**config.mk**
```make
export PLATFORM = asap7
export DESIGN_NAME = dm_cache_ctrl_flat
export DESIGN_NICKNAME = d
export VERILOG_FILES = /design/src/rtl/dm_cache_ctrl_pkg.sv /design/src/rtl/dm_cache_ctrl_if.sv /design/src/rtl/dm_cache_ctrl.sv /design/src/flat_wrapper.sv
export SDC_FILE = /design/constraint.sdc
export NUM_CORES = 1
export LEC_CHECK = 0
export BUFFER_PORTS_ARGS = -buffer_cell BUFx3_ASAP7_75t_R
export CAP_MARGIN = 20
export CORE_ASPECT_RATIO = 0.75
export CORE_MARGIN = 1
export CORE_UTILIZATION = 55
export CORNER = WC
export DETAILED_ROUTE_END_ITERATION = 10
export HOLD_SLACK_MARGIN = 12.0
export PLACE_DENSITY = 0.81
export SLEW_MARGIN = 20
export SYNTH_ARGS = -nofsm -noshare
export SYNTH_HDL_FRONTEND = slang
export SYNTH_SLANG_ARGS = --single-unit
```
**constraint.sdc**
```tcl
# times in ps, capacitances in fF
create_clock -name clk -period 500 [get_ports clk]
set_clock_uncertainty 5 [all_clocks]
set_input_delay 75 -clock clk [delete_from_list [all_inputs] [get_ports clk]]
set_output_delay 75 -clock clk [all_outputs]
set_load 1 [all_outputs]
```
**src/rtl/dm_cache_ctrl_pkg.sv**
```systemverilog
// Shared definitions for the direct-mapped cache controller and the cache array:
// the 2-bit cache command encoding, controller state encoding and geometry helpers.
package dm_cache_ctrl_pkg;

    typedef enum logic [1:0] {
        CMD_CLR   = 2'b00,
        CMD_CHECK = 2'b01,
        CMD_READ  = 2'b10,
        CMD_WRITE = 2'b11
    } cache_cmd_e;

    typedef enum logic [2:0] {
        ST_IDLE,
        ST_FLUSH,
        ST_CHECK,
        ST_WB,
        ST_FILL,
        ST_ACCESS,
        ST_FILL_WR,
        ST_DONE
    } ctrl_state_e;

    localparam int DEF_RAM_WIDTH       = 8;
    localparam int DEF_ADDR_WIDTH      = 8;
    localparam int DEF_BLOCK_ADDR_BITS = 4;

    function automatic int tag_bits(int addr_width, int block_addr_bits);
        return addr_width - block_addr_bits;
    endfunction

endpackage

```
**src/rtl/dm_cache_ctrl_if.sv**
```systemverilog
// Bus bundle around the cache controller: processor request side, cache command
// port and RAM strobe/ack port. master = controller view, slave = environment view.
interface dm_cache_ctrl_if #(
    parameter int RAM_WIDTH  = 8,
    parameter int ADDR_WIDTH = 8
);
    import dm_cache_ctrl_pkg::*;

    logic                  cpu_req;
    logic                  cpu_we;
    logic                  cpu_flush;
    logic [ADDR_WIDTH-1:0] cpu_addr;
    logic [RAM_WIDTH-1:0]  cpu_wdata;
    logic [RAM_WIDTH-1:0]  cpu_rdata;
    logic                  cpu_ready;

    cache_cmd_e            cache_cntrl;
    logic [ADDR_WIDTH-1:0] cache_addr;
    logic [RAM_WIDTH-1:0]  cache_din;
    logic [RAM_WIDTH-1:0]  cache_dout;
    logic                  cache_hit;
    logic                  cache_clean;
    logic [RAM_WIDTH-1:0]  cache_wb_data;
    logic [ADDR_WIDTH-1:0] cache_wb_addr;

    logic [ADDR_WIDTH-1:0] ram_addr;
    logic [RAM_WIDTH-1:0]  ram_wdata;
    logic                  ram_we;
    logic                  ram_re;
    logic [RAM_WIDTH-1:0]  ram_rdata;
    logic                  ram_ack;

    modport master (
        input  cpu_req, cpu_we, cpu_flush, cpu_addr, cpu_wdata,
        output cpu_rdata, cpu_ready,
        output cache_cntrl, cache_addr, cache_din,
        input  cache_dout, cache_hit, cache_clean, cache_wb_data, cache_wb_addr,
        output ram_addr, ram_wdata, ram_we, ram_re,
        input  ram_rdata, ram_ack
    );

    modport slave (
        output cpu_req, cpu_we, cpu_flush, cpu_addr, cpu_wdata,
        input  cpu_rdata, cpu_ready,
        input  cache_cntrl, cache_addr, cache_din,
        output cache_dout, cache_hit, cache_clean, cache_wb_data, cache_wb_addr,
        input  ram_addr, ram_wdata, ram_we, ram_re,
        output ram_rdata, ram_ack
    );

endinterface

```
**src/rtl/dm_cache_ctrl.sv**
```systemverilog
// Direct-mapped cache controller: sequences CHECK/READ/WRITE/CLR commands to the
// cache array, with dirty write-back and miss fill against RAM. All outputs registered.
module dm_cache_ctrl
    import dm_cache_ctrl_pkg::*;
#(
    parameter int RAM_WIDTH       = DEF_RAM_WIDTH,
    parameter int ADDR_WIDTH      = DEF_ADDR_WIDTH,
    parameter int BLOCK_ADDR_BITS = DEF_BLOCK_ADDR_BITS
) (
    input logic              clk,
    input logic              rst_n,
    dm_cache_ctrl_if.master  bus
);

    if (BLOCK_ADDR_BITS < 1 || tag_bits(ADDR_WIDTH, BLOCK_ADDR_BITS) < 1) begin : g_bad_geometry
        $error("dm_cache_ctrl: BLOCK_ADDR_BITS must leave at least one index and one tag bit");
    end

    typedef struct packed {
        logic                  we;
        logic [ADDR_WIDTH-1:0] addr;
        logic [RAM_WIDTH-1:0]  wdata;
    } req_t;

    ctrl_state_e           st, st_n;
    cache_cmd_e            cntrl_q, cntrl_n;
    req_t                  req_q, req_n;
    logic                  ready_q, ready_n;
    logic [RAM_WIDTH-1:0]  rdata_q, rdata_n;
    logic [ADDR_WIDTH-1:0] caddr_q, caddr_n;
    logic [RAM_WIDTH-1:0]  din_q, din_n;
    logic [RAM_WIDTH-1:0]  fill_q, fill_n;
    logic [ADDR_WIDTH-1:0] raddr_q, raddr_n;
    logic [RAM_WIDTH-1:0]  rwdata_q, rwdata_n;
    logic                  rwe_q, rwe_n;
    logic                  rre_q, rre_n;
    logic                  start_miss;

    always_ff @(posedge clk or negedge rst_n) begin
        if (!rst_n) begin
            st       <= ST_IDLE;
            cntrl_q  <= CMD_READ;
            req_q    <= '0;
            ready_q  <= 1'b0;
            rdata_q  <= '0;
            caddr_q  <= '0;
            din_q    <= '0;
            fill_q   <= '0;
            raddr_q  <= '0;
            rwdata_q <= '0;
            rwe_q    <= 1'b0;
            rre_q    <= 1'b0;
        end else begin
            st       <= st_n;
            cntrl_q  <= cntrl_n;
            req_q    <= req_n;
            ready_q  <= ready_n;
            rdata_q  <= rdata_n;
            caddr_q  <= caddr_n;
            din_q    <= din_n;
            fill_q   <= fill_n;
            raddr_q  <= raddr_n;
            rwdata_q <= rwdata_n;
            rwe_q    <= rwe_n;
            rre_q    <= rre_n;
        end
    end

    // READ is the idle command: it has no side effect on the array, unlike CLR.
    always_comb begin
        st_n       = st;
        cntrl_n    = CMD_READ;
        req_n      = req_q;
        ready_n    = 1'b0;
        rdata_n    = rdata_q;
        caddr_n    = caddr_q;
        din_n      = din_q;
        fill_n     = fill_q;
        raddr_n    = raddr_q;
        rwdata_n   = rwdata_q;
        rwe_n      = rwe_q;
        rre_n      = rre_q;
        start_miss = 1'b0;

        unique case (st)
            ST_IDLE: begin
                if (bus.cpu_flush) begin
                    cntrl_n = CMD_CLR;
                    st_n    = ST_FLUSH;
                end else if (bus.cpu_req) begin
                    req_n.we    = bus.cpu_we;
                    req_n.addr  = bus.cpu_addr;
                    req_n.wdata = bus.cpu_wdata;
                    caddr_n     = bus.cpu_addr;
                    cntrl_n     = CMD_CHECK;
                    st_n        = ST_CHECK;
                end
            end
            ST_FLUSH: st_n = ST_IDLE;
            ST_CHECK: begin
                if (bus.cache_hit) begin
                    st_n = ST_ACCESS;
                    if (req_q.we) begin
                        cntrl_n = CMD_WRITE;
                        din_n   = req_q.wdata;
                    end
                end else if (!bus.cache_clean) begin
                    rwe_n    = 1'b1;
                    raddr_n  = bus.cache_wb_addr;
                    rwdata_n = bus.cache_wb_data;
                    st_n     = ST_WB;
                end else begin
                    start_miss = 1'b1;
                end
            end
            ST_WB: begin
                if (bus.ram_ack) begin
                    rwe_n      = 1'b0;
                    start_miss = 1'b1;
                end
            end
            ST_FILL: begin
                if (bus.ram_ack) begin
                    rre_n   = 1'b0;
                    fill_n  = bus.ram_rdata;
                    din_n   = bus.ram_rdata;
                    cntrl_n = CMD_WRITE;
                    st_n    = ST_FILL_WR;
                end
            end
            ST_ACCESS: begin
                ready_n = 1'b1;
                if (!req_q.we) rdata_n = bus.cache_dout;
                st_n = ST_DONE;
            end
            ST_FILL_WR: begin
                ready_n = 1'b1;
                rdata_n = fill_q;
                st_n    = ST_DONE;
            end
            ST_DONE: st_n = ST_IDLE;
            default: st_n = ST_IDLE;
        endcase

        // Line is clean (or just written back): a store overwrites it directly,
        // a load has to fetch the word from RAM first.
        if (start_miss) begin
            if (req_q.we) begin
                cntrl_n = CMD_WRITE;
                din_n   = req_q.wdata;
                st_n    = ST_ACCESS;
            end else begin
                rre_n   = 1'b1;
                raddr_n = req_q.addr;
                st_n    = ST_FILL;
            end
        end
    end

    assign bus.cpu_rdata   = rdata_q;
    assign bus.cpu_ready   = ready_q;
    assign bus.cache_cntrl = cntrl_q;
    assign bus.cache_addr  = caddr_q;
    assign bus.cache_din   = din_q;
    assign bus.ram_addr    = raddr_q;
    assign bus.ram_wdata   = rwdata_q;
    assign bus.ram_we      = rwe_q;
    assign bus.ram_re      = rre_q;

endmodule

```
**src/flat_wrapper.sv**
```systemverilog
// flat-port wrapper written by rule: the top's interface ports become plain ports
module dm_cache_ctrl_flat import dm_cache_ctrl_pkg::*;
#(
    parameter int RAM_WIDTH       = DEF_RAM_WIDTH,
    parameter int ADDR_WIDTH      = DEF_ADDR_WIDTH,
    parameter int BLOCK_ADDR_BITS = DEF_BLOCK_ADDR_BITS
)
  (clk, rst_n, bus_cpu_req, bus_cpu_we, bus_cpu_flush, bus_cpu_addr, bus_cpu_wdata, bus_cpu_rdata, bus_cpu_ready, bus_cache_cntrl, bus_cache_addr, bus_cache_din, bus_cache_dout, bus_cache_hit, bus_cache_clean, bus_cache_wb_data, bus_cache_wb_addr, bus_ram_addr, bus_ram_wdata, bus_ram_we, bus_ram_re, bus_ram_rdata, bus_ram_ack);
  dm_cache_ctrl_if #(.RAM_WIDTH(RAM_WIDTH), .ADDR_WIDTH(ADDR_WIDTH)) bus_i ();
  input logic clk;
  input logic rst_n;
  input wire logic [$bits(bus_i.cpu_req)-1:0] bus_cpu_req;
  input wire logic [$bits(bus_i.cpu_we)-1:0] bus_cpu_we;
  input wire logic [$bits(bus_i.cpu_flush)-1:0] bus_cpu_flush;
  input wire logic [$bits(bus_i.cpu_addr)-1:0] bus_cpu_addr;
  input wire logic [$bits(bus_i.cpu_wdata)-1:0] bus_cpu_wdata;
  output wire logic [$bits(bus_i.cpu_rdata)-1:0] bus_cpu_rdata;
  output wire logic [$bits(bus_i.cpu_ready)-1:0] bus_cpu_ready;
  output wire logic [$bits(bus_i.cache_cntrl)-1:0] bus_cache_cntrl;
  output wire logic [$bits(bus_i.cache_addr)-1:0] bus_cache_addr;
  output wire logic [$bits(bus_i.cache_din)-1:0] bus_cache_din;
  input wire logic [$bits(bus_i.cache_dout)-1:0] bus_cache_dout;
  input wire logic [$bits(bus_i.cache_hit)-1:0] bus_cache_hit;
  input wire logic [$bits(bus_i.cache_clean)-1:0] bus_cache_clean;
  input wire logic [$bits(bus_i.cache_wb_data)-1:0] bus_cache_wb_data;
  input wire logic [$bits(bus_i.cache_wb_addr)-1:0] bus_cache_wb_addr;
  output wire logic [$bits(bus_i.ram_addr)-1:0] bus_ram_addr;
  output wire logic [$bits(bus_i.ram_wdata)-1:0] bus_ram_wdata;
  output wire logic [$bits(bus_i.ram_we)-1:0] bus_ram_we;
  output wire logic [$bits(bus_i.ram_re)-1:0] bus_ram_re;
  input wire logic [$bits(bus_i.ram_rdata)-1:0] bus_ram_rdata;
  input wire logic [$bits(bus_i.ram_ack)-1:0] bus_ram_ack;
  assign bus_i.cpu_req = bus_cpu_req;
  assign bus_i.cpu_we = bus_cpu_we;
  assign bus_i.cpu_flush = bus_cpu_flush;
  assign bus_i.cpu_addr = bus_cpu_addr;
  assign bus_i.cpu_wdata = bus_cpu_wdata;
  assign bus_cpu_rdata = bus_i.cpu_rdata;
  assign bus_cpu_ready = bus_i.cpu_ready;
  assign bus_cache_cntrl = bus_i.cache_cntrl;
  assign bus_cache_addr = bus_i.cache_addr;
  assign bus_cache_din = bus_i.cache_din;
  assign bus_i.cache_dout = bus_cache_dout;
  assign bus_i.cache_hit = bus_cache_hit;
  assign bus_i.cache_clean = bus_cache_clean;
  assign bus_i.cache_wb_data = bus_cache_wb_data;
  assign bus_i.cache_wb_addr = bus_cache_wb_addr;
  assign bus_ram_addr = bus_i.ram_addr;
  assign bus_ram_wdata = bus_i.ram_wdata;
  assign bus_ram_we = bus_i.ram_we;
  assign bus_ram_re = bus_i.ram_re;
  assign bus_i.ram_rdata = bus_ram_rdata;
  assign bus_i.ram_ack = bus_ram_ack;
  dm_cache_ctrl #(.RAM_WIDTH(RAM_WIDTH), .ADDR_WIDTH(ADDR_WIDTH), .BLOCK_ADDR_BITS(BLOCK_ADDR_BITS)) u_core (.clk(clk), .rst_n(rst_n), .bus(bus_i));
endmodule
```
* Word level (Yosys, flattened, before mapping)
Cells that the tools add are included.
** Operators by class
- Eq/ne operators :: 14
- Mux-type cells :: 42
- Reduce and logical (&&, ||, !) cells :: 12
- Div/mod/pow operators :: 0
- $lt $le $gt $ge :: 0
- Multipliers :: 0
- Bitwise logic cells :: 3
- Add/subtract/negate cells :: 0
- Shift-type cells :: 0
** Operators with widths (count)
- $mux W8 :: 11
- $pmux W8 S2 :: 2
- $mux W3 :: 6
- $pmux W3 S5 :: 1
- $mux W1 :: 14
- $eq A3 B3 Y1 const B :: 4
- $mux W2 :: 5
- $ne A2 B2 Y1 const B :: 4
- $ne A4 B3 Y1 const B :: 2
- $reduce_and A4 Y1 :: 2
- $eq A3 B2 Y1 const B :: 2
- $pmux W2 S3 :: 1
- $reduce_and A3 Y1 :: 2
- $reduce_bool A6 Y1 :: 1
- $pmux W1 S2 :: 2
- $reduce_and A2 Y1 :: 2
- $reduce_bool A2 Y1 :: 2
- $reduce_or A2 Y1 :: 2
- $eq A3 B1 Y1 const B :: 1
- $logic_not A3 Y1 :: 1
- $ne A3 B2 Y1 const B :: 1
- $not A1 Y1 :: 3
** Storage, ports and cells
- Bits in writable memories :: 0
- Flip-flop bits (word level) :: 65
- Bits in latches :: 0
- Output and inout port bits :: 45
- Memories :: 0
- Bits of input ports :: 56
- Bits in read-only memories :: 0

* Longest topological paths before layout
Gate-level depths: netlist of run 1.
- Depth in word-level cells :: 5
- Gate-level depth with buffers :: 7
- Depth with buffers taken out :: 4

* Worst setup path before layout of run 1
No wires, ideal clock.
- Path kind :: reg-to-reg
- From :: register u_core.st[0]
- To :: register u_core.din_q[0] (netlist: u_core.bus.cache_din[0])
- Arrival time :: 326.8 ps
- Setup slack :: 128.9 ps
- Path buffers :: 2
- Clock period less this slack :: 371.1 ps
- Library setup time :: 39.3 ps
- Cell stages (with the launch flop) :: 7
- Path through :: DFFASRHQNx1 BUFx4f OAI21x1 OA21x2 OR4x1 BUFx6f OAI22x1
** Between the ends
- Word-level cells in the longest chain between the ends :: 4
** RTL lines
- start: declaration :: line dm_cache_ctrl.sv:25 : ctrl_state_e st, st_n;
- start signal: assignment :: line dm_cache_ctrl.sv:54 : st <= st_n;
- $eq A3 B3 Y1 or $eq A3 B2 Y1 (tied branches) :: line dm_cache_ctrl.sv:85 : unique case (st)
- $pmux W8 S2 :: line dm_cache_ctrl.sv:85
- $mux W8 :: line dm_cache_ctrl.sv:148 : if (req_q.we) begin
- $mux W8 (*) :: line dm_cache_ctrl.sv:147 : if (start_miss) begin
- named net u_core.din_n[0] :: line dm_cache_ctrl.sv:31 : logic [RAM_WIDTH-1:0] din_q, din_n;
- end signal: assignment :: line dm_cache_ctrl.sv:60 : din_q <= din_n;
- end: declaration :: line dm_cache_ctrl.sv:31
The timed path passes the listed nets; every way through them passes the cells marked *.
A chain may end at the register's enable or synchronous reset.

* Worst setup path in the final report of run 1
- From :: register u_core.st[0]
- To :: register u_core.cntrl_q[0] (netlist: u_core.bus.cache_cntrl[0])
** Between the ends
- Word-level cells in the longest chain between the ends :: 4
** RTL lines
- $eq A3 B3 Y1 (tied with other cells) :: line dm_cache_ctrl.sv:85
- $pmux W2 S3 :: line dm_cache_ctrl.sv:85
- $mux W2 :: line dm_cache_ctrl.sv:148
- $mux W2 (*) :: line dm_cache_ctrl.sv:147
- named net u_core.cntrl_n[0] :: line dm_cache_ctrl.sv:26 : cache_cmd_e cntrl_q, cntrl_n;
- end signal: assignment :: line dm_cache_ctrl.sv:55 : cntrl_q <= cntrl_n;
- end: declaration :: line dm_cache_ctrl.sv:26
Marked as above.

==> parameters.txt, run 1 <==
Parameter                              Value

CTS
  PostCTS Resize Cnt ... 0
  Master cell of the clock root buffer ... BUFx4
  Number of clock buffers inserted by TritonCTS ... 9
  H-tree depth ... 3
  Clock Latency Late Sink ... 89 ps
  Clock-pin slew on the worst setup and hold paths ... 33 ps
  Clk sinks ... 65
  Setup Fix Bufs, Post-CTS ... 0
  CTS tree ... done
  CTS max path bufs ... 2

Global routing
  Global-route usage over all layers ... 9.57%
  Overflow left after global routing ... 0
  Pin count of the biggest net entering global routing ... 55
  Vias in the first global route ... 3739
  First-pass GRT wire length ... 1730 um

STA
  Max-slew headroom ... 47.1%
  Tightest Pin Transition ... 169 ps
  Upper clock frequency limit ... 2260 MHz
  Final total negative setup slack ... 0 ps
  Share of the clock period used by the worst path after layout ... 88.7%
  Number of pins exceeding their max-slew limit in the final report ... 0
  Unrepaired setup endpoints after global routing ... no
  Final critical path time including I/O delays and setup ... 443 ps
  Crit path setup slack, layout ... 56.6 ps
  Number of hold violations in the final report ... 0
  Final setup violating endpoints ... 0

Logic synthesis
  Top FF cell, synth ... DFFASRHQNx1
  Async set or reset register ratio after synthesis ... 100%
  Cell Area, Synth ... 53.1 sq um
  Number of warning messages in the yosys log ... 1
  Library cell with the highest instance count after synthesis ... INVx1
  Ranking of synthesized cells by instance count ... INVx1 (67), DFFASRHQNx1 (65), AO21x1 (27), BUFx2 (23), OA21x2 (21)
  Number of synthesized register bits ... 65
  Leading post-synthesis cells by cell area ... DFFASRHQNx1 (46%), INVx1 (5.5%), AO21x1 (4.4%), OA21x2 (4.0%), OR4x1 (3.7%)
  Post-synthesis instance total ... 366
  Share of the synthesized area in the top cell type ... 46.4%
  Share of the yosys chip area belonging to registers ... 46.4%
  Mean instance size in the synthesized netlist ... 0.145 sq um
  Library cells used by synthesis ... 32
  Top cell type by total area after synthesis ... DFFASRHQNx1

Finish
  Fraction of layout cells with a size suffix above 1 ... 38.6%
  Number of nets in the finished design ... 599
  Syn-to-layout area delta ... 27.9%
  Final std cell area, no fill ... 67.9 sq um
  Fillers ... 503
  Antenna cells ... 0

Power and ir drop
  Sw power ... 0.249 mW
  Reg power frac ... 36.5%
  Power density over the cells ... 10100 nW/um^2
  Internal power consumption ... 0.435 mW
  Sw Share ... 36.4%
  Combinational share of power ... 51.4%
  Clock network fraction of design power ... 12.0%
  Worst supply voltage drop on vdd ... 5320 uV
  Total leakage power ... 649 nW

Run
  Number of max-cap violations ... 0

Drt
  Average detailed-routed wire length per instance ... 1.77 um
  Remaining antenna violation count ... 0
  Final Routed Wirelength ... 1080 um
  Number of remaining DRC errors ... 0
  Vias per cell ... 6.54
  Via count ... 3983
  First-iteration detailed-routing DRC count ... 96
  First-pass iteration count of the detailed router ... 4

Worst setup path
  Kind of end point of the critical path ... flip-flop
  CP required ... 550 ps
  Worst path arrival time ... 493 ps
  Startpoint of the worst setup timing path ... u_core.st[0]
  Slack of the worst reg-to-reg path ... 57 ps
  Kind of critical path ... reg2reg
  Critical path peak fanout ... 9
  CP Capture Point ... u_core.bus.cache_cntrl[0]
  Sort of element at the start of the critical path ... flip-flop
  Reg-to-reg critical path endpoint ... u_core.bus.cache_cntrl[0]
  R2R cell count ... 4
  Worst flop-to-flop path startpoint ... u_core.st[0]

Floorplan
  Initial cell density of the core ... 56.2%
  Die extent in y ... 10.5 um
  Site Rows ... 31
  Ports placed on the boundary ... 101
  Core outline area ... 94.5 sq um
  Horiz. Die Dim ... 13.3 um
  Die ar. ... 140 sq um

Status
  Outcome ... completed

Placement
  Instance area at placement ... 64.4 sq um
  HPWL after DPL ... 812 um
  Post-placement setup slack ... 63.2 ps
  Placer Congestion ... 0.582
  Number of I/O port buffers ... 100

Hold path
  Worst min path class ... in2async
==> routing by layer <==
layer	routed length, um	track usage [%]	vias up
M1	-	-	1512
M2	384	21.2	2096
M3	503	18.3	286
M4	112	3.29	85
M5	75	4.50	4
M6	1	0	0
M7	0	0	-
==> kinds of logic after synthesis <==
logic type / after synthesis / synth area share [%]
compound gates: 107 / 25.7
buf+inv: 106 / 12.4
flops: 65 / 46.4
other cells: 1 / 0.0824
simple gates: 87 / 15.4
==> layout make-up <==
class | count | area [sq um] | area share (%)
repair buffers | 139 | 12.1 | 17.8
flip-flops and latches | 65 | 24.6 | 36.3
inverters | 69 | 3.05 | 4.49
multi-input cells | 194 | 21.9 | 32.2
clock buffers | 13 | 1.44 | 2.13
well taps | 62 | 1.81 | 2.66
tie cells | 65 | 2.84 | 4.19
clock inverters | 2 | 0.146 | 0.215
==> flip-flops by register name, summed over array words and instances (netlist names) <==
signal and flops:
u_core.bus.cache_cntrl 2, u_core.bus.cache_addr 8, u_core.fill_q 8, u_core.bus.ram_re 1, u_core.st 3, u_core.bus.cpu_ready 1
u_core.req_q 9, u_core.bus.ram_we 1, u_core.bus.ram_addr 8, u_core.bus.cpu_rdata 8, u_core.bus.ram_wdata 8, u_core.bus.cache_din 8
==> cells in the final DEF (no fill, tap or decap), drive strengths merged, types with 10 or more instances in the layout <==
cell type	instances
DFFASRHQN	65
BUF	152
OR4	19
OAI21	15
AO21	31
NOR2	17
INV	71
OA21	21
NAND2	10
OR3	14
TIEHI	65
==> through the flow <==
step	hold slack (ps)	power (mW)	util, %	cells
3_5_place_dp	78.4	0.602	68.2	573
6_report	15.0	0.685	71.9	609
2_1_floorplan	27.2	0.521	-	430
5_1_grt	13.0	0.711	71.9	609
4_1_cts	15.5	0.685	71.2	605
3_3_place_gp	77.9	0.595	68.2	573
==> worst max-delay path, cell delays in order (launching register included) <==
cell and delay [ps]:
DFFASRHQNx1 135, BUFx2 65, OA21x2 41, OR4x1 117
NAND2x1 43
==> power by group through the flow <==
stage | logic, mW | registers [mW] | clock network [mW]
finish | 0.352 | 0.250 | 0.0824
global route | 0.370 | 0.254 | 0.0871
CTS | 0.351 | 0.250 | 0.0836
detailed placement | 0.348 | 0.254 | 0
global placement | 0.343 | 0.252 | 0
floorplan | 0.274 | 0.247 | 0
==> worst min path at each step <==
| stage | startpoint | cells after the start | endpoint | slack [ps] |
|---|---|---|---|---|
| finish | rst_n | 3 | u_core.bus.cache_cntrl[1] | 15 |
| global route | rst_n | 3 | u_core.bus.cache_cntrl[1] | 13 |
| CTS | bus_cpu_flush | 3 | u_core.bus.cache_cntrl[1] | 16 |
| detailed placement | u_core.fill_q[4] | 1 | u_core.fill_q[4] | 78 |
| global placement | u_core.fill_q[3] | 1 | u_core.fill_q[3] | 78 |
| floorplan | rst_n | 0 | u_core.bus.cache_cntrl[1] | 27 |
==> timing repair <==
action | CTS | global route
hold buffers | 17 | 2
hold endpoints to repair | 17 | 10
endpoints found under the setup margin | 0 | 0
No activity file was read; power rests on OpenSTA's default activity.
==> run 2: changes to the inputs <==
==> constraint.sdc (replaced) <==
# times in ps, capacitances in fF
create_clock -name clk -period 500 [get_ports clk]
set_clock_uncertainty 5 [all_clocks]
set_input_delay 100 -clock clk [delete_from_list [all_inputs] [get_ports clk]]
set_output_delay 100 -clock clk [all_outputs]
set_load 1 [all_outputs]
==> run 2 against run 1 <==
Against the previous run:
- clock power increased by 8.1%
- final cell count down 4.1%
- register-to-register slack better by 3 ps
- count of clock-buffer cells in the layout is 1 higher
- critical path type unchanged
- critical endpoint is now u_core.bus.cache_din[0]
- largest cell class unchanged
==> parameters.txt, run 2 (same netlist as run 1, synthesis figures left out) <==
Parameter                              Value

Drt
  M3 WL ... 488 um
  First-pass iteration count of the detailed router ... 5
  Average detailed-routed wire length per instance ... 1.86 um
  Vias per cell ... 6.82
  Via count ... 3982
  Max layer used ... M5
  Routed length on M4 ... 118 um
  Remaining antenna violation count ... 0
  Number of remaining DRC errors ... 0
  Wire length on M2 ... 416 um
  First-iteration detailed-routing DRC count ... 103
  Final Routed Wirelength ... 1090 um

Finish
  Most common cell after layout, fill and taps aside ... BUFx3
  Fillers ... 502
  Most used cells in the layout excluding fill and tap cells ... BUFx3 (101), INVx1 (67), DFFASRHQNx1 (65), TIEHIx1 (65), AO21x1 (27)
  Top register by number of flip-flops ... u_core.req_q
  Antenna cells ... 0
  Final core utilization ... 69.7%
  Syn-to-layout area delta ... 24.0%
  Fraction of layout cells with a size suffix above 1 ... 35.6%
  Non-filler cells, final ... 584
  Number of nets in the finished design ... 574
  Largest register FFs ... 9

Floorplan
  Initial cell density of the core ... 56.2%
  Ports placed on the boundary ... 101
  Core outline area ... 94.5 sq um
  Site Rows ... 31
  Die extent in y ... 10.5 um
  Die ar. ... 140 sq um
  Horiz. Die Dim ... 13.3 um

CTS
  Setup Fix Bufs, Post-CTS ... 0
  H-tree depth ... 3
  PostCTS Resize Cnt ... 0
  Master cell of the clock root buffer ... BUFx4
  Clk sinks ... 65
  Number of clock buffers inserted by TritonCTS ... 9
  Number of buffers inserted by hold repair at cts ... 0
  Clock-pin slew on the worst setup and hold paths ... 32 ps
  CTS max path bufs ... 2
  CTS tree ... done
  Clock Latency Late Sink ... 89 ps

Placement
  Instance count after placement with tap cells included ... 569
  HPWL after DPL ... 820 um
  Post-placement setup slack ... 67.6 ps
  Number of I/O port buffers ... 100
  Placer Congestion ... 0.587

Worst setup path
  R2R cell count ... 4
  Worst flop-to-flop path startpoint ... u_core.st[2]
  Critical path peak fanout ... 13
  Kind of critical path ... reg2reg
  Slack of the worst reg-to-reg path ... 60 ps
  Kind of end point of the critical path ... flip-flop
  Worst path arrival time ... 511 ps
  Sort of element at the start of the critical path ... flip-flop
  Startpoint of the worst setup timing path ... u_core.st[2]
  Reg-to-reg critical path endpoint ... u_core.bus.cache_din[0]
  CP required ... 571 ps

STA
  Max-slew headroom ... 39.5%
  Number of hold violations in the final report ... 0
  Tightest Pin Transition ... 194 ps
  Upper clock frequency limit ... 2270 MHz
  Crit path setup slack, layout ... 59.9 ps
  Final critical path time including I/O delays and setup ... 440 ps
  Share of the clock period used by the worst path after layout ... 88.0%
  Final setup violating endpoints ... 0
  Unrepaired setup endpoints after global routing ... no
  Number of pins exceeding their max-slew limit in the final report ... 0
  Final total negative setup slack ... 0 ps

Power and ir drop
  Power density over the cells ... 10500 nW/um^2
  Worst supply voltage drop on vdd ... 5440 uV
  Total leakage power ... 615 nW

Hold path
  Worst hold path cell count ... 2
  Worst min path class ... in2reg
  Hold wc startpoint ... bus_cpu_wdata[1]
  Hold-critical path endpoint ... u_core.req_q[1]

Global routing
  Vias in the first global route ... 3613
  First-pass GRT wire length ... 1740 um
  Overflow left after global routing ... 0
  Global-route usage over all layers ... 9.60%
  Pin count of the biggest net entering global routing ... 42

Status
  Outcome ... completed

Run
  Number of max-cap violations ... 0
run 2: changes by cell type in the layout (fill, tap and decap cells not counted):
cell     previous run  this run
BUFx2              35        12
BUFx10              1         3
BUFx12f             2         0
BUFx5               1         3
BUFx3             102       101
BUFx6f              1         0
BUFx8               1         0
INVx3               2         1
run 2: routing by layer:
layer	global-route usage [%]	up-vias
M5	3.63	0
M3	17.8	301
M4	3.52	73
M6	0	0
M1	-	1462
M2	22.6	2146
M7	0	-
run 2: how the worst max path moves through the flow:
stage | to | slack (ps) | cells after the start
final | u_core.bus.cache_din[0] | 60 | 4
after global routing | u_core.bus.cache_cntrl[0] | 47 | 6
after CTS | u_core.bus.cache_din[0] | 65 | 4
after detailed placement | u_core.st[0] | 68 | 4
after global placement | u_core.bus.cache_din[3] | 77 | 4
after floorplan | u_core.bus.cache_din[0] | 129 | 6
run 2: through the flow:
step                      power [mW]  cell area [sq um]  hold slack [ps]
after floorplan                0.521               55.9             52.2
after global placement         0.595               64.1             78.2
after detailed placement       0.601               64.1             78.3
after CTS                      0.690               65.9             28.2
after global routing           0.715               65.9             25.6
final                          0.689               65.9             30.6
run 2: final cells by class:
type / instances / area, sq um / area share [%]
flip-flops and latches: 65 / 24.6 / 37.4
multi-input cells: 194 / 21.9 / 33.2
repair buffers: 114 / 9.91 / 15.1
inverters: 69 / 3.05 / 4.63
tie cells: 65 / 2.84 / 4.32
well taps: 62 / 1.81 / 2.75
clock buffers: 14 / 1.68 / 2.55
clock inverters: 1 / 0.0729 / 0.111
run 2: worst max-delay path: stages (launching register included):
cell	delay (ps)
DFFASRHQNx1	129
BUFx2	77
AND5x1	123
OA31x2	72
OAI22x1	19
run 2: power by group:
part           internal, mW  switching [mW]  total [mW]
Sequential            0.213          0.0407       0.253
Clock                0.0485          0.0406      0.0891
Combinational         0.178           0.168       0.347
Total                 0.439           0.250       0.689
==> run 3: changes to the inputs <==
--- a/config.mk
+++ b/config.mk
@@ -6,14 +6,15 @@
 export NUM_CORES = 1
 export LEC_CHECK = 0
 export BUFFER_PORTS_ARGS = -buffer_cell BUFx3_ASAP7_75t_R
-export CAP_MARGIN = 20
+export CAP_MARGIN = 5
 export CORE_ASPECT_RATIO = 0.75
 export CORE_MARGIN = 1
-export CORE_UTILIZATION = 55
+export CORE_UTILIZATION = 56
 export CORNER = WC
+export CTS_BUF_LIST = BUFx8_ASAP7_75t_R
 export DETAILED_ROUTE_END_ITERATION = 10
 export HOLD_SLACK_MARGIN = 12.0
-export PLACE_DENSITY = 0.81
+export PLACE_DENSITY = 0.83
 export SLEW_MARGIN = 20
 export SYNTH_ARGS = -nofsm -noshare
 export SYNTH_HDL_FRONTEND = slang
==> constraint.sdc (replaced) <==
# times in ps, capacitances in fF
create_clock -name clk -period 500 [get_ports clk]
set_clock_uncertainty 5 [all_clocks]
set_input_delay 25 -clock clk [delete_from_list [all_inputs] [get_ports clk]]
set_output_delay 25 -clock clk [all_outputs]
set_load 1 [all_outputs]
==> run 3 against run 2 <==
Against the previous run:
- cell area up 7.2%
- critical endpoint is now u_core.bus.cache_din[3]
- combinational power up 1%
- total power up 2.1%
- sequential share of layout area down 2.5 points
- final cell count up 9.8%
- worst setup slack worse by 23 ps
- via count up 2.7%
- global-route usage up 0.59 points
==> parameters.txt, run 3 (same netlist as run 1, synthesis figures left out) <==
Parameter                              Value

Finish
  Final std cell area, no fill ... 70.6 sq um
  Largest register FFs ... 9
  Syn-to-layout area delta ... 32.9%
  Antenna cells ... 0
  Fillers ... 478
  Top register by number of flip-flops ... u_core.req_q
  Final core utilization ... 77.9%
  Non-filler cells, final ... 641
  Most used cells in the layout excluding fill and tap cells ... BUFx3 (102), INVx1 (68), BUFx2 (67)
  Number of nets in the finished design ... 632
  Fraction of layout cells with a size suffix above 1 ... 42.0%
  Most common cell after layout, fill and taps aside ... BUFx3

Global routing
  Vias in the first global route ... 3916
  Overflow left after global routing ... 0
  Pin count of the biggest net entering global routing ... 38
  Global-route usage over all layers ... 10.2%
  First-pass GRT wire length ... 1830 um

Worst setup path
  Kind of critical path ... reg2reg
  Sort of element at the start of the critical path ... flip-flop
  Critical path peak fanout ... 30
  Kind of end point of the critical path ... flip-flop
  Worst path arrival time ... 520 ps
  CP required ... 556 ps

Placement
  Number of I/O port buffers ... 100
  Post-placement setup slack ... 44.8 ps
  Instance area at placement ... 63.8 sq um
  HPWL after DPL ... 800 um
  Placer Congestion ... 0.571
  Instance count after placement with tap cells included ... 564

STA
  Tightest Pin Transition ... 181 ps
  Final critical path time including I/O delays and setup ... 463 ps
  Worst hold slack ... 13.6 ps
  Final setup violating endpoints ... 0
  Final total negative setup slack ... 0 ps
  Upper clock frequency limit ... 2160 MHz
  Max-slew headroom ... 43.5%
  Number of pins exceeding their max-slew limit in the final report ... 0
  Number of hold violations in the final report ... 0
  Unrepaired setup endpoints after global routing ... no
  Crit path setup slack, layout ... 36.8 ps
  Share of the clock period used by the worst path after layout ... 92.6%

CTS
  Clock Latency Late Sink ... 75 ps
  Setup Fix Bufs, Post-CTS ... 0
  Clk sinks ... 65
  Master cell of the clock root buffer ... BUFx8
  CTS max path bufs ... 2
  Number of clock buffers inserted by TritonCTS ... 9
  H-tree depth ... 3
  CTS tree ... done
  Clock-pin slew on the worst setup and hold paths ... 22 ps

Floorplan
  Horiz. Die Dim ... 13.2 um
  Site Rows ... 30
  Ports placed on the boundary ... 101
  Die extent in y ... 10.4 um
  Die ar. ... 138 sq um
  Core outline area ... 90.5 sq um
  Initial cell density of the core ... 58.6%

Drt
  Number of remaining DRC errors ... 0
  Via count ... 4088
  Average detailed-routed wire length per instance ... 1.74 um
  First-iteration detailed-routing DRC count ... 139
  First-pass iteration count of the detailed router ... 4
  Vias per cell ... 6.38
  Final Routed Wirelength ... 1110 um
  Remaining antenna violation count ... 0

Power and ir drop
  Worst supply voltage drop on vdd ... 5060 uV
  Total chip power ... 0.703 mW
  Power density over the cells ... 9970 nW/um^2
  Total leakage power ... 680 nW

Status
  Outcome ... completed

Hold path
  Worst min path class ... in2reg

Run
  Number of max-cap violations ... 0
run 3: changes by cell type in the layout (fill, tap and decap cells not counted):
cell	change
INVx1	+1
BUFx5	-2
BUFx6f	+1
INVx4	+2
INVx2	+2
BUFx2	+55
BUFx4	-9
BUFx8	+10
BUFx3	+1
BUFx10	-2
run 3: final timing paths:
kind                                       from                   endpoint  cells past startpoint  slack (ps)
max                                u_core.st[2]    u_core.bus.cache_din[3]                      4          37
min                        bus_cache_wb_addr[6]     u_core.bus.ram_addr[6]                      4          14
max reg2reg                        u_core.st[2]    u_core.bus.cache_din[3]                      4          37
min reg2reg                    u_core.fill_q[3]           u_core.fill_q[3]                      1          77
min in group asynchronous                 rst_n  u_core.bus.cache_cntrl[1]                      5          27
max in group asynchronous                 rst_n    u_core.bus.cache_din[3]                      7         306
run 3: per-layer routing:
layer  vias to the layer above  global-route usage [%]  wire (um)
M1                        1579                       -          -
M2                        2148                    23.7        415
M3                         284                    18.5        504
M4                          77                    3.26        115
M5                           0                    5.06         78
M6                           0                       0          0
M7                           -                       0          0
run 3: power by group:
| group | internal [mW] | leakage, nW | switching [mW] |
|---|---|---|---|
| sequential | 0.213 | 158 | 0.0385 |
| combinational | 0.181 | 483 | 0.169 |
| clock | 0.0561 | 38.7 | 0.0449 |
run 3: timing repair:
action,in CTS,in global routing
hold endpoints to repair,73,0
resized for setup,0,0
hold buffers,59,0
run 3: area by class of cell:
type / count / area (sq um) / area share (%)
Multi-Input combinational cell: 194 / 21.9 / 31.0
Sequential cell: 65 / 24.6 / 34.9
Inverter: 69 / 3.05 / 4.32
Tap cell: 60 / 1.75 / 2.48
Tie cell: 65 / 2.84 / 4.03
Timing Repair Buffer: 172 / 14.3 / 20.2
Clock buffer: 10 / 1.75 / 2.48
Clock inverter: 6 / 0.408 / 0.579
run 3: worst max-delay path: stages (launching register included):
cell and delay, ps:
DFFASRHQNx1 129, BUFx3 89, AND5x1 133, OA31x2 73, OAI22x1 18
